$ cat src/rtl/key_pkg.sv
// Shared types and width helpers for the multi-channel key conditioner.
package key_pkg;

  typedef enum logic [2:0] {
    IDLE      = 3'd0,
    WAIT_DOWN = 3'd1,
    DOWN      = 3'd2,
    HOLD      = 3'd3,
    WAIT_UP   = 3'd4
  } key_state_e;

  function automatic int unsigned max_fn(input int unsigned a, input int unsigned b);
    return (a > b) ? a : b;
  endfunction

  function automatic int unsigned clog2_fn(input int unsigned v);
    int unsigned r;
    r = 0;
    while ((64'd1 << r) < 64'(v)) r++;
    return r;
  endfunction

  // Counter must hold every terminal value, so size it for the largest period.
  function automatic int unsigned cnt_width(input int unsigned d, input int unsigned l,
                                            input int unsigned r);
    return clog2_fn(max_fn(d, max_fn(l, r)) + 1);
  endfunction

endpackage

$ cat src/rtl/key_debounce_ch.sv
// One key channel: synchroniser, debounce/long-press/repeat FSM and shared counter.
module key_debounce_ch
  import key_pkg::*;
#(
  parameter int ACTIVE_LOW      = 1,
  parameter int SYNC_STAGES     = 2,
  parameter int DEBOUNCE_CYCLES = 100000,
  parameter int LONG_CYCLES     = 50000000,
  parameter int REPEAT_CYCLES   = 10000000
) (
  input  logic clk,
  input  logic rst_n,
  input  logic key_in,
  output logic key_state,
  output logic press_down,
  output logic press_up,
  output logic long_press,
  output logic repeat_pulse
);

  localparam int unsigned CNT_W = cnt_width(DEBOUNCE_CYCLES, LONG_CYCLES, REPEAT_CYCLES);
  localparam logic RELEASED  = (ACTIVE_LOW != 0);
  localparam logic REPEAT_EN = (REPEAT_CYCLES != 0);
  localparam logic [CNT_W-1:0] D_LAST = CNT_W'(DEBOUNCE_CYCLES - 1);
  localparam logic [CNT_W-1:0] L_LAST = CNT_W'(LONG_CYCLES - 1);
  localparam logic [CNT_W-1:0] R_LAST = CNT_W'((REPEAT_CYCLES == 0) ? 0 : REPEAT_CYCLES - 1);

  logic [SYNC_STAGES-1:0] sync_q, sync_d;
  key_state_e             state_q, state_d;
  logic [CNT_W-1:0]       cnt_q, cnt_d;
  logic                   long_done_q, long_done_d;
  logic                   key_state_q, key_state_d;
  logic                   press_down_q, press_down_d;
  logic                   press_up_q, press_up_d;
  logic                   long_press_q, long_press_d;
  logic                   repeat_pulse_q, repeat_pulse_d;
  logic                   pressed;

  always_comb begin
    sync_d  = {sync_q[SYNC_STAGES-2:0], key_in};
    pressed = sync_q[SYNC_STAGES-1] ^ RELEASED;
  end

  always_ff @(posedge clk or negedge rst_n) begin
    if (!rst_n) begin
      sync_q         <= {SYNC_STAGES{RELEASED}};
      state_q        <= IDLE;
      cnt_q          <= '0;
      long_done_q    <= 1'b0;
      key_state_q    <= 1'b0;
      press_down_q   <= 1'b0;
      press_up_q     <= 1'b0;
      long_press_q   <= 1'b0;
      repeat_pulse_q <= 1'b0;
    end else begin
      sync_q         <= sync_d;
      state_q        <= state_d;
      cnt_q          <= cnt_d;
      long_done_q    <= long_done_d;
      key_state_q    <= key_state_d;
      press_down_q   <= press_down_d;
      press_up_q     <= press_up_d;
      long_press_q   <= long_press_d;
      repeat_pulse_q <= repeat_pulse_d;
    end
  end

  always_comb begin
    state_d     = state_q;
    cnt_d       = cnt_q + CNT_W'(1);
    long_done_d = long_done_q;
    case (state_q)
      IDLE: begin
        cnt_d = '0;
        if (pressed) state_d = WAIT_DOWN;
      end
      WAIT_DOWN: begin
        if (!pressed) begin
          state_d = IDLE;
          cnt_d   = '0;
        end else if (cnt_q == D_LAST) begin
          state_d     = DOWN;
          cnt_d       = '0;
          long_done_d = 1'b0;
        end
      end
      DOWN: begin
        if (!pressed) begin
          state_d = WAIT_UP;
          cnt_d   = '0;
        end else if (cnt_q == L_LAST) begin
          state_d     = HOLD;
          cnt_d       = '0;
          long_done_d = 1'b1;
        end
      end
      HOLD: begin
        // With repeat disabled the counter parks instead of running past its width.
        if (!pressed) begin
          state_d = WAIT_UP;
          cnt_d   = '0;
        end else if (!REPEAT_EN) begin
          cnt_d = cnt_q;
        end else if (cnt_q == R_LAST) begin
          cnt_d = '0;
        end
      end
      WAIT_UP: begin
        if (pressed) begin
          state_d = long_done_q ? HOLD : DOWN;
          cnt_d   = '0;
        end else if (cnt_q == D_LAST) begin
          state_d = IDLE;
          cnt_d   = '0;
        end
      end
      default: begin
        state_d     = IDLE;
        cnt_d       = '0;
        long_done_d = 1'b0;
      end
    endcase
  end

  always_comb begin
    key_state_d    = (state_d == DOWN) || (state_d == HOLD) || (state_d == WAIT_UP);
    press_down_d   = (state_q == WAIT_DOWN) && (state_d == DOWN);
    press_up_d     = (state_q == WAIT_UP) && (state_d == IDLE);
    long_press_d   = (state_q == DOWN) && (state_d == HOLD);
    repeat_pulse_d = REPEAT_EN && (state_q == HOLD) && pressed && (cnt_q == R_LAST);
  end

  assign key_state    = key_state_q;
  assign press_down   = press_down_q;
  assign press_up     = press_up_q;
  assign long_press   = long_press_q;
  assign repeat_pulse = repeat_pulse_q;

endmodule

$ cat src/rtl/key_debounce_multi.sv
// Multi-channel key conditioner: NUM_KEYS independent key_debounce_ch instances.
module key_debounce_multi #(
  parameter int NUM_KEYS        = 4,
  parameter int ACTIVE_LOW      = 1,
  parameter int SYNC_STAGES     = 2,
  parameter int DEBOUNCE_CYCLES = 100000,
  parameter int LONG_CYCLES     = 50000000,
  parameter int REPEAT_CYCLES   = 10000000
) (
  input  logic                clk,
  input  logic                rst_n,
  input  logic [NUM_KEYS-1:0] key_in,
  output logic [NUM_KEYS-1:0] key_state,
  output logic [NUM_KEYS-1:0] press_down,
  output logic [NUM_KEYS-1:0] press_up,
  output logic [NUM_KEYS-1:0] long_press,
  output logic [NUM_KEYS-1:0] repeat_pulse
);

  if (NUM_KEYS < 1) begin : g_bad_num_keys
    $error("key_debounce_multi: NUM_KEYS must be >= 1");
  end
  if ((ACTIVE_LOW != 0) && (ACTIVE_LOW != 1)) begin : g_bad_active_low
    $error("key_debounce_multi: ACTIVE_LOW must be 0 or 1");
  end
  if (SYNC_STAGES < 2) begin : g_bad_sync
    $error("key_debounce_multi: SYNC_STAGES must be >= 2");
  end
  if (DEBOUNCE_CYCLES < 2) begin : g_bad_debounce
    $error("key_debounce_multi: DEBOUNCE_CYCLES must be >= 2");
  end
  if (LONG_CYCLES < 2) begin : g_bad_long
    $error("key_debounce_multi: LONG_CYCLES must be >= 2");
  end
  if (REPEAT_CYCLES < 0) begin : g_bad_repeat
    $error("key_debounce_multi: REPEAT_CYCLES must be >= 0");
  end

  for (genvar i = 0; i < NUM_KEYS; i++) begin : g_ch
    key_debounce_ch #(
      .ACTIVE_LOW      (ACTIVE_LOW),
      .SYNC_STAGES     (SYNC_STAGES),
      .DEBOUNCE_CYCLES (DEBOUNCE_CYCLES),
      .LONG_CYCLES     (LONG_CYCLES),
      .REPEAT_CYCLES   (REPEAT_CYCLES)
    ) u_ch (
      .clk          (clk),
      .rst_n        (rst_n),
      .key_in       (key_in[i]),
      .key_state    (key_state[i]),
      .press_down   (press_down[i]),
      .press_up     (press_up[i]),
      .long_press   (long_press[i]),
      .repeat_pulse (repeat_pulse[i])
    );
  end

endmodule

$ cat config.mk
export PLATFORM = asap7
export DESIGN_NAME = key_debounce_multi
export DESIGN_NICKNAME = d
export VERILOG_FILES = /design/src/rtl/key_pkg.sv /design/src/rtl/key_debounce_ch.sv /design/src/rtl/key_debounce_multi.sv
export SDC_FILE = /design/constraint.sdc
export NUM_CORES = 1
export LEC_CHECK = 0
export BUFFER_PORTS_ARGS = -buffer_cell BUFx3_ASAP7_75t_R
export CAP_MARGIN = 20
export CORE_MARGIN = 2.5
export CORE_UTILIZATION = 25
export CORNER = TC
export DETAILED_ROUTE_END_ITERATION = 12
export PLACE_DENSITY = 0.52
export SYNTH_ARGS = -nofsm -noshare
export SYNTH_HDL_FRONTEND = slang
export SYNTH_SLANG_ARGS = --single-unit
$ cat constraint.sdc
# times in ps, capacitances in fF
create_clock -name clk -period 360 [get_ports clk]
set_clock_uncertainty 15 [all_clocks]
set_input_delay 72 -clock clk [delete_from_list [all_inputs] [get_ports clk]]
set_output_delay 72 -clock clk [all_outputs]
set_load 5 [all_outputs]
==> reports/metrics.yaml, run 1 <==
pre_cts_ws_ps: -19.5
yosysTopAreaCell: "DFFASRHQNx1"
vdd_ir_drop_max_mv: 2.61
violations: "negative setup slack"
cts_root_buf: "BUFx4"
finalPower_mw: 0.785
ioPinCount: 26
synth_most_common_cell: "DFFASRHQNx1"
rsz0062_at_grt: "true"
die_w_um: 26.3
htree_num_levels: 4
postLayoutCellArea_um2: 142
area_delta_synth_final_pct: 25.1
cap_viol_max_count: 0
drt-initial-drc-count: 159
synth_cell_types: 31
synth-seq-cells: 148
yosysWarnings: 1
via_per_inst: 6.38
outcome: "complete, but fails checks"
fin_nets: 1066
setup_slack_ps: -4.22
syn-instance-count: 775
coreArea_um2: 447
avgSynthCellArea_um2: 0.146
fin_crit_sh_pct: 101
antenna_left: 0
fin_util_pct: 31.7
synth_compound_gate_area_share_pct: 9.81
dp_hpwl_um: 1530
gp_congestion: 0.545
cts_tree: "done"
yosys-top-cells-area: "DFFASRHQNx1 50%, AND3x1 6.6%, NAND2x1 4.9%"
dr.pass1.iters: 4
clockBufferDepth: 2
portBuffers: 25
p_per_area_nw_per_um2: 5550
relSlewSlack_pct: 65.0
multi_input_area_um2: 50.2
worstReg2RegStart: "g_ch[1].u_ch.cnt_q[0]"
routed_wl_um: 2100
finalHoldViolCount: 0
cts_sinks: 148
tns_ps: -13.0
critPathArrivalTime_ps: 418
synthAdderAreaFrac_pct: 0
layout_min_cycle_time_ps: 364
async_reset_ff_share_pct: 100
dieArea_um2: 690
placedInstanceArea_um2: 133
yosysSeqAreaShare_pct: 49.6
grt_pass1_vias: 7276
drive_gt1_share_pct: 31.6
crit_type: "flop to flop"
setup_viol: 4
seqCellArea_um2: 56.1
stdcell_count: 1229
fin_hold_ws_ps: 14.2
cts_made_buffers: 17
hp-class: "primary input to async pin"
synth-xor-area-share_pct: 3.54
path_clk_slew_ps: 17
cp-start-kind: "flop"
placed_cells: 1169
drt-wirelength-per-cell_um: 1.71
insertion_delay_ps: 89
fillers: 2096
leakage_nw: 115
antenna_cells: 0
ys.flop_type: "DFFASRHQNx1"
worstPathRequired_ps: 414
grt_max_degree: 62
grt_util_all_layers_pct: 3.74
grt_overflow: 0
end_kind: "flop"
grt_pass1_wl_um: 3490
yosys-top-cells-count: "148 x DFFASRHQNx1, 85 x AND3x1, 79 x INVx1"
num_vias: 7841
initial_core_util_pct: 25.3
startpoint: "g_ch[1].u_ch.cnt_q[0]"
tightest_slew_ps: 112
cp_max_fo: 5
drv_slew: 0
drc: 0
yosys.area_share.simple_pct: 30.8
synth_top_area_share_pct: 49.6
fmax_mhz: 2750
syn-cell-area_um2: 113
synth_comb_area_leader: "simple AND/OR/NAND/NOR gates"
std_cell_rows: 78
die_h_um: 26.3
==> sequential cells by signal, summed over array words and instances (netlist names) <==
name	flops
g_ch.u_ch.sync_q	8
g_ch.u_ch.press_up	4
g_ch.u_ch.cnt_q	104
g_ch.u_ch.key_state	4
g_ch.u_ch.press_down	4
g_ch.u_ch.long_done_q	4
g_ch.u_ch.state_q	12
g_ch.u_ch.long_press	4
g_ch.u_ch.repeat_pulse	4
==> layout by cell type, fill, tap and decap left out, drive strengths merged, types with 3 or more instances in the layout <==
master and count:
AND4 23, XOR2 15, AO21 16, NAND2 64
OA21 16, NOR2 20, AOI211 3, DFFASRHQN 148
OR2 27, OR4 29, OA211 16, OR3 42
AND3 86, OR5 19, AND5 14, AOI21 3
TIEHI 148, AND2 51, BUF 182, CKINVDC 4
OAI21 38, INV 90, XNOR2 10
==> power breakdown <==
group          switching, mW  leakage [nW]  total (mW)  internal [mW]
clock network          0.222          6.86       0.440          0.218
registers            0.00352          21.3       0.281          0.277
logic                 0.0409          87.2      0.0646         0.0236
total                  0.266           115       0.785          0.519
==> path summary, 6_finish.rpt <==
kind / depth (start not counted) / slack (ps) / to
hold reg to reg: 1 / 29 / g_ch[3].u_ch.sync_q[1]
setup reg to reg: 6 / -4 / g_ch[1].u_ch.cnt_q[25]
max in group asynchronous: 5 / 202 / g_ch[2].u_ch.state_q[2]
setup / recovery: 6 / -4 / g_ch[1].u_ch.cnt_q[25]
hold / removal: 3 / 14 / g_ch[0].u_ch.long_press
min in group clk: 4 / 19 / g_ch[3].u_ch.sync_q[0]
==> per-layer routing <==
metal | vias up | wire, um | global-route usage, %
M6 | 0 | 0 | 0
M3 | 249 | 1050 | 7.36
M7 | - | 0 | 0
M2 | 4459 | 897 | 8.66
M5 | 2 | 34 | 0.944
M1 | 3091 | - | -
M4 | 40 | 110 | 1.25
==> kinds of logic (layout without fill, tap and decap cells) <==
family,after synthesis,count (layout)
other cells,1,148
buf+inv,127,276
xor+xnor,25,25
simple gates,376,378
flops,148,148
compound gates,98,98
==> critical path: stages, from the launching register on <==
cell	delay (ps)
DFFASRHQNx1	62
OR5x1	61
OR5x1	54
OR4x2	53
OR4x1	44
XOR2x2	35
AND2x2	19
==> cell type report <==
cell class | instances | area share (%)
clock buffers | 17 | 2.38
well taps | 156 | 3.21
tie cells | 148 | 4.57
flip-flops and latches | 148 | 39.6
clock inverters | 15 | 1.65
inverters | 79 | 2.44
multi-input cells | 501 | 35.5
repair buffers | 165 | 10.6
==> what timing repair did <==
item / CTS / global route
hold buffers: 15 / 0
resized for setup: 3 / 2
cloned: 1 / 1
endpoints found under the setup margin: 51 / 34
setup buffers: 3 / 8
pin swaps: 8 / 20
endpoints found under the hold margin: 34 / 0
Note: power is estimated with default switching activity, not from simulation.
==> run 2, diff against run 1 <==
--- a/config.mk
+++ b/config.mk
@@ -7,9 +7,11 @@
 export LEC_CHECK = 0
 export BUFFER_PORTS_ARGS = -buffer_cell BUFx3_ASAP7_75t_R
 export CAP_MARGIN = 20
+export CORE_ASPECT_RATIO = 1.2
 export CORE_MARGIN = 2.5
 export CORE_UTILIZATION = 25
 export CORNER = TC
+export CTS_BUF_LIST = BUFx4_ASAP7_75t_R BUFx8_ASAP7_75t_R
 export DETAILED_ROUTE_END_ITERATION = 12
 export PLACE_DENSITY = 0.52
 export SYNTH_ARGS = -nofsm -noshare
==> run 2 against run 1 <==
Net effect:
- clock power fell by 8.2%
- utilization fell by 0.27 points
- worst setup slack improved by 2.2 ps
- via count fell by 1.4%
- the flow still finishes with violations (negative setup slack)
- register-to-register slack improved by 2 ps
- global-route usage barely moved
- power fell by 4.8%
- sequential share of layout area rose by 0.64 points
- clock-buffer cell count rose by 7
==> reports/metrics.yaml, run 2 (synthesized netlist as in run 1, its figures left out) <==
outcome: "complete, but fails checks"
violations: "negative setup slack"
dieArea_um2: 691
final_cell_mix: "148 x DFFASRHQNx1, 148 x TIEHIx1, 135 x BUFx3, 85 x AND3x1, 79 x INVx1"
crit_type: "flop to flop"
leakage_nw: 112
initial_core_util_pct: 25.5
tightest_slew_ps: 146
cts_tree: "done"
gp_congestion: 0.530
largest_reg_flops: 104
reg2regPathDepth: 7
pwr-share-clk_pct: 54.1
hp-class: "primary input to flop"
relSlewSlack_pct: 54.5
top_regs: "g_ch.u_ch.cnt_q: 104 flops, g_ch.u_ch.state_q: 12 flops, g_ch.u_ch.sync_q: 8 flops"
grt_max_degree: 50
fin_crit_sh_pct: 101
cts_sinks: 148
grt_pass1_vias: 7340
insertion_delay_ps: 65
portBuffers: 25
routed_wl_um: 2110
end_kind: "flop"
ioPinCount: 26
via_per_inst: 6.31
layout_min_cycle_time_ps: 362
finalHoldViolCount: 0
worstPathRequired_ps: 391
rsz0062_at_grt: "true"
setup_viol: 3
coreArea_um2: 444
tns_ps: -3.89
fmax_mhz: 2760
area_delta_synth_final_pct: 23.1
drt-wirelength-per-cell_um: 1.72
drc: 0
p_per_area_nw_per_um2: 5370
grt_overflow: 0
fillers: 2096
vdd_ir_drop_max_mv: 2.23
fin_hold_ws_ps: 8.80
stdcell_count: 1226
die_w_um: 24.4
critPathArrivalTime_ps: 393
p_seq_share_pct: 37.5
grt_util_all_layers_pct: 3.78
clockBufferDepth: 2
dp_hpwl_um: 1560
dr.pass1.iters: 3
die_h_um: 28.3
cp-start-kind: "flop"
grt_pass1_wl_um: 3490
p_int_mw: 0.522
std_cell_rows: 85
path_clk_slew_ps: 17
antenna_left: 0
cts_root_buf: "BUFx8"
drv_slew: 0
setup_slack_ps: -2.02
placed_cells: 1181
cap_viol_max_count: 0
switchingPower_mw: 0.225
postLayoutCellArea_um2: 139
placedInstanceArea_um2: 133
antenna_cells: 0
min_delay_path_depth: 2
fin_nets: 1049
drive_gt1_share_pct: 30.8
power.share.combinational_pct: 8.4
switching_share_pct: 30.1
cp_max_fo: 5
registers.top_by_ff_count: "g_ch.u_ch.cnt_q"
cts_made_buffers: 17
htree_num_levels: 4
num_vias: 7733
drt-initial-drc-count: 148
[run 2: per-layer routing]
| layer | global-route usage, % | routed length, um | vias to the layer above |
|---|---|---|---|
| M1 | - | - | 3052 |
| M2 | 8.30 | 868 | 4445 |
| M3 | 7.97 | 1110 | 202 |
| M4 | 0.954 | 96 | 34 |
| M5 | 1.08 | 36 | 0 |
| M6 | 0 | 0 | 0 |
| M7 | 0 | 0 | - |
[run 2: power groups by stage]
stage / logic, mW / registers, mW / clock network [mW]
floorplan: 0.0372 / 0.289 / 0
global placement: 0.0605 / 0.288 / 0
detailed placement: 0.0607 / 0.288 / 0
CTS: 0.0619 / 0.281 / 0.414
global route: 0.0674 / 0.281 / 0.429
finish: 0.0626 / 0.281 / 0.404
[run 2: critical path, stage by stage (launching register included)]
cell and delay (ps):
DFFASRHQNx1 61, OR5x1 58, BUFx3 24, OR4x1 47, OR4x1 48, OR2x2 35, XOR2x2 35, AND2x2 19
[run 2: what timing repair did]
| action | 4_1_cts | 5_1_grt |
|---|---|---|
| resized for setup | 4 | 10 |
| setup endpoints to repair | 30 | 49 |
| pin swaps | 7 | 18 |
| cloned | 1 | 0 |
| setup buffers | 6 | 2 |
| hold buffers | 4 | 0 |
| endpoints found under the hold margin | 4 | 0 |
[run 2: area by class of cell]
type	count	area [um2]	share of cell area, %
Multi-Input combinational cell	499	50.0	35.9
Tie cell	148	6.47	4.65
Sequential cell	148	56.1	40.3
Tap cell	170	4.96	3.56
Clock buffer	24	4.05	2.91
Timing Repair Buffer	150	13.6	9.79
Inverter	79	3.46	2.48
Clock inverter	8	0.583	0.419
[run 2: worst paths after layout]
kind,start,to,slack [ps]
worst max register to register,g_ch[3].u_ch.cnt_q[2],g_ch[3].u_ch.cnt_q[21],-2
min in group asynchronous,rst_n,g_ch[2].u_ch.cnt_q[22],17
max in group asynchronous,rst_n,g_ch[0].u_ch.cnt_q[25],215
worst min-delay path,key_in[1],g_ch[1].u_ch.sync_q[0],9
worst max-delay path,g_ch[3].u_ch.cnt_q[2],g_ch[3].u_ch.cnt_q[21],-2
worst min register to register,g_ch[1].u_ch.sync_q[0],g_ch[1].u_ch.sync_q[1],31
[run 2: stage by stage]
stage | utilization, % | power, mW | worst slack, ps
6_report | 31.4 | 0.747 | -2.02
5_1_grt | 31.4 | 0.777 | -9.78
4_1_cts | 31.3 | 0.757 | -5.80
3_5_place_dp | 30.0 | 0.348 | -8.41
3_3_place_gp | 30.0 | 0.348 | -6.10
2_1_floorplan | - | 0.326 | -37.2
==> run 3, diff against run 2 <==
--- a/config.mk
+++ b/config.mk
@@ -5,7 +5,6 @@
 export SDC_FILE = /design/constraint.sdc
 export NUM_CORES = 1
 export LEC_CHECK = 0
-export BUFFER_PORTS_ARGS = -buffer_cell BUFx3_ASAP7_75t_R
 export CAP_MARGIN = 20
 export CORE_ASPECT_RATIO = 1.2
 export CORE_MARGIN = 2.5
@@ -13,7 +12,8 @@
 export CORNER = TC
 export CTS_BUF_LIST = BUFx4_ASAP7_75t_R BUFx8_ASAP7_75t_R
 export DETAILED_ROUTE_END_ITERATION = 12
-export PLACE_DENSITY = 0.52
+export DONT_BUFFER_PORTS = 1
+export PLACE_DENSITY = 0.51
 export SYNTH_ARGS = -nofsm -noshare
 export SYNTH_HDL_FRONTEND = slang
 export SYNTH_SLANG_ARGS = --single-unit
==> run 3 against run 2 <==
Net effect:
- the run ends with negative hold slack, max-slew violations unresolved
- critical endpoint is now g_ch[1].u_ch.cnt_q[25]
- first-iteration DRC count grew 22%
- sequential share of layout area rose by 0.72 points
- highest routed layer unchanged
- largest cell class unchanged
- utilization is 0.55 points lower
- hold slack got worse by 21 ps
- design area down 1.8%
- power down 2.9%
- worst setup slack improved by 3.3 ps
- cell count down 2.0%
- register-to-register slack gained 3 ps
==> reports/metrics.yaml, run 3 (synthesized netlist as in run 1, its figures left out) <==
cts_sinks: 148
clockBufferDepth: 2
p_per_area_nw_per_um2: 5300
num_vias: 7639
routed_wl_um: 2060
layout_min_cycle_time_ps: 359
registers.top_by_ff_count: "g_ch.u_ch.cnt_q"
path_clk_slew_ps: 17
violations: "negative hold slack, max-slew violations"
std_cell_rows: 85
grt_max_degree: 149
final_cell_mix: "148 x DFFASRHQNx1, 148 x TIEHIx1, 110 x BUFx3, 85 x AND3x1, 79 x INVx1"
grt_overflow: 0
dp_hpwl_um: 1480
outcome: "complete, but fails checks"
relSlewSlack_pct: -21.2
fin_hold_ws_ps: -12.7
gp_congestion: 0.539
antenna_left: 0
fin_crit_sh_pct: 99.6
crit_path_max_incr_delay_ps: 61
setup_slack_ps: 1.26
hp-class: "primary input to async pin"
insertion_delay_ps: 65
fmax_mhz: 2790
drt-wirelength-per-cell_um: 1.72
via_per_inst: 6.36
cp_cell_sequence: "OR5x1, OR5x1, OR4x1, BUFx6f, OR4x1, XOR2x2, AND2x2"
fillers: 2075
grt_pass1_vias: 7322
cpMaxStageDelayCell: "OR5x1"
rsz0062_at_grt: "true"
tightest_slew_ps: 388
area_delta_synth_final_pct: 21.0
largest_reg_flops: 104
drc: 0
crit_type: "flop to flop"
end_kind: "flop"
die_w_um: 24.4
top_regs: "g_ch.u_ch.cnt_q: 104 flops, g_ch.u_ch.state_q: 12 flops, g_ch.u_ch.sync_q: 8 flops"
antenna_cells: 0
htree_num_levels: 4
grt_util_all_layers_pct: 3.72
fin_nets: 1025
finalHoldViolCount: 12
cp-start-kind: "flop"
cts_made_buffers: 17
cp_max_fo: 6
drive_gt1_share_pct: 28.9
cts_tree: "done"
drt-initial-drc-count: 180
leakage_nw: 107
vdd_ir_drop_max_mv: 2.30
critPathArrivalTime_ps: 391
cap_viol_max_count: 0
dr.pass1.iters: 4
initial_core_util_pct: 25.5
portBuffers: 0
grt_pass1_wl_um: 3420
setup_viol: 0
cts_root_buf: "BUFx8"
dieArea_um2: 691
pre_cts_ws_ps: -2.61
coreArea_um2: 444
die_h_um: 28.3
worstPathRequired_ps: 393
ioPinCount: 26
drv_slew: 102
==> run 3: cell count changes in the layout (fill, tap and decap cells not counted), sizes merged <==
cell | previous run | this run
BUF | 174 | 146
INV | 87 | 91
==> run 3: final cells by class <==
class	count	area (um2)	area share, %
clock buffer	20	3.35	2.45
multi-input combinational	499	50.1	36.6
tap	170	4.96	3.62
tie	148	6.47	4.73
sequential	148	56.1	41.0
clock inverter	12	0.991	0.725
timing repair buffer	126	11.4	8.33
inverter	79	3.46	2.53
==> run 3: metal layers <==
metal | vias up | track usage, % | routed length (um)
M7 | - | 0 | 0
M1 | 3004 | - | -
M3 | 222 | 8.08 | 1120
M4 | 39 | 0.943 | 83
M5 | 0 | 1.10 | 39
M6 | 0 | 0 | 0
M2 | 4374 | 7.84 | 821
==> run 3: worst max-delay path: cells and delay by family (launching register included) <==
| family | cells | cell delay, ps |
|---|---|---|
| xor+xnor | 1 | 35 |
| flops | 1 | 61 |
| simple gates | 5 | 208 |
| buf+inv | 1 | 22 |
==> run 3: power breakdown <==
part           internal [mW]  leakage, nW  switching (mW)
logic                 0.0207         80.5          0.0405
registers              0.277         21.3         0.00303
clock network          0.194         5.66           0.191
total                  0.492          107           0.234
==> run 3: worst paths after layout <==
kind	start	slack, ps	end	cells past startpoint
worst max-delay path	g_ch[1].u_ch.cnt_q[4]	1	g_ch[1].u_ch.cnt_q[25]	7
max in group asynchronous	rst_n	131	g_ch[1].u_ch.sync_q[0]	1
min in group clk	key_in[0]	9	g_ch[0].u_ch.sync_q[0]	2
worst max register to register	g_ch[1].u_ch.cnt_q[4]	1	g_ch[1].u_ch.cnt_q[25]	7
worst min register to register	g_ch[1].u_ch.sync_q[0]	32	g_ch[1].u_ch.sync_q[1]	1
worst min-delay path	rst_n	-13	g_ch[2].u_ch.long_press	1
==> run 3: per-stage QoR <==
stage	TNS, ps	instance area (um2)	utilization, %	instances	power (mW)
after floorplan	-689	120	-	922	0.326
after global placement	0	130	29.4	1147	0.336
after detailed placement	-2.90	130	29.4	1147	0.335
after CTS	-12.5	136	30.6	1193	0.734
after global routing	-27.4	137	30.8	1202	0.755
final	0	137	30.8	1202	0.726
==> run 3: what timing repair did <==
item / CTS / global route
endpoints found under the hold margin: 152 / 0
hold buffers: 9 / 0
pin swaps: 7 / 18
setup buffers: 5 / 9
setup endpoints to repair: 5 / 39
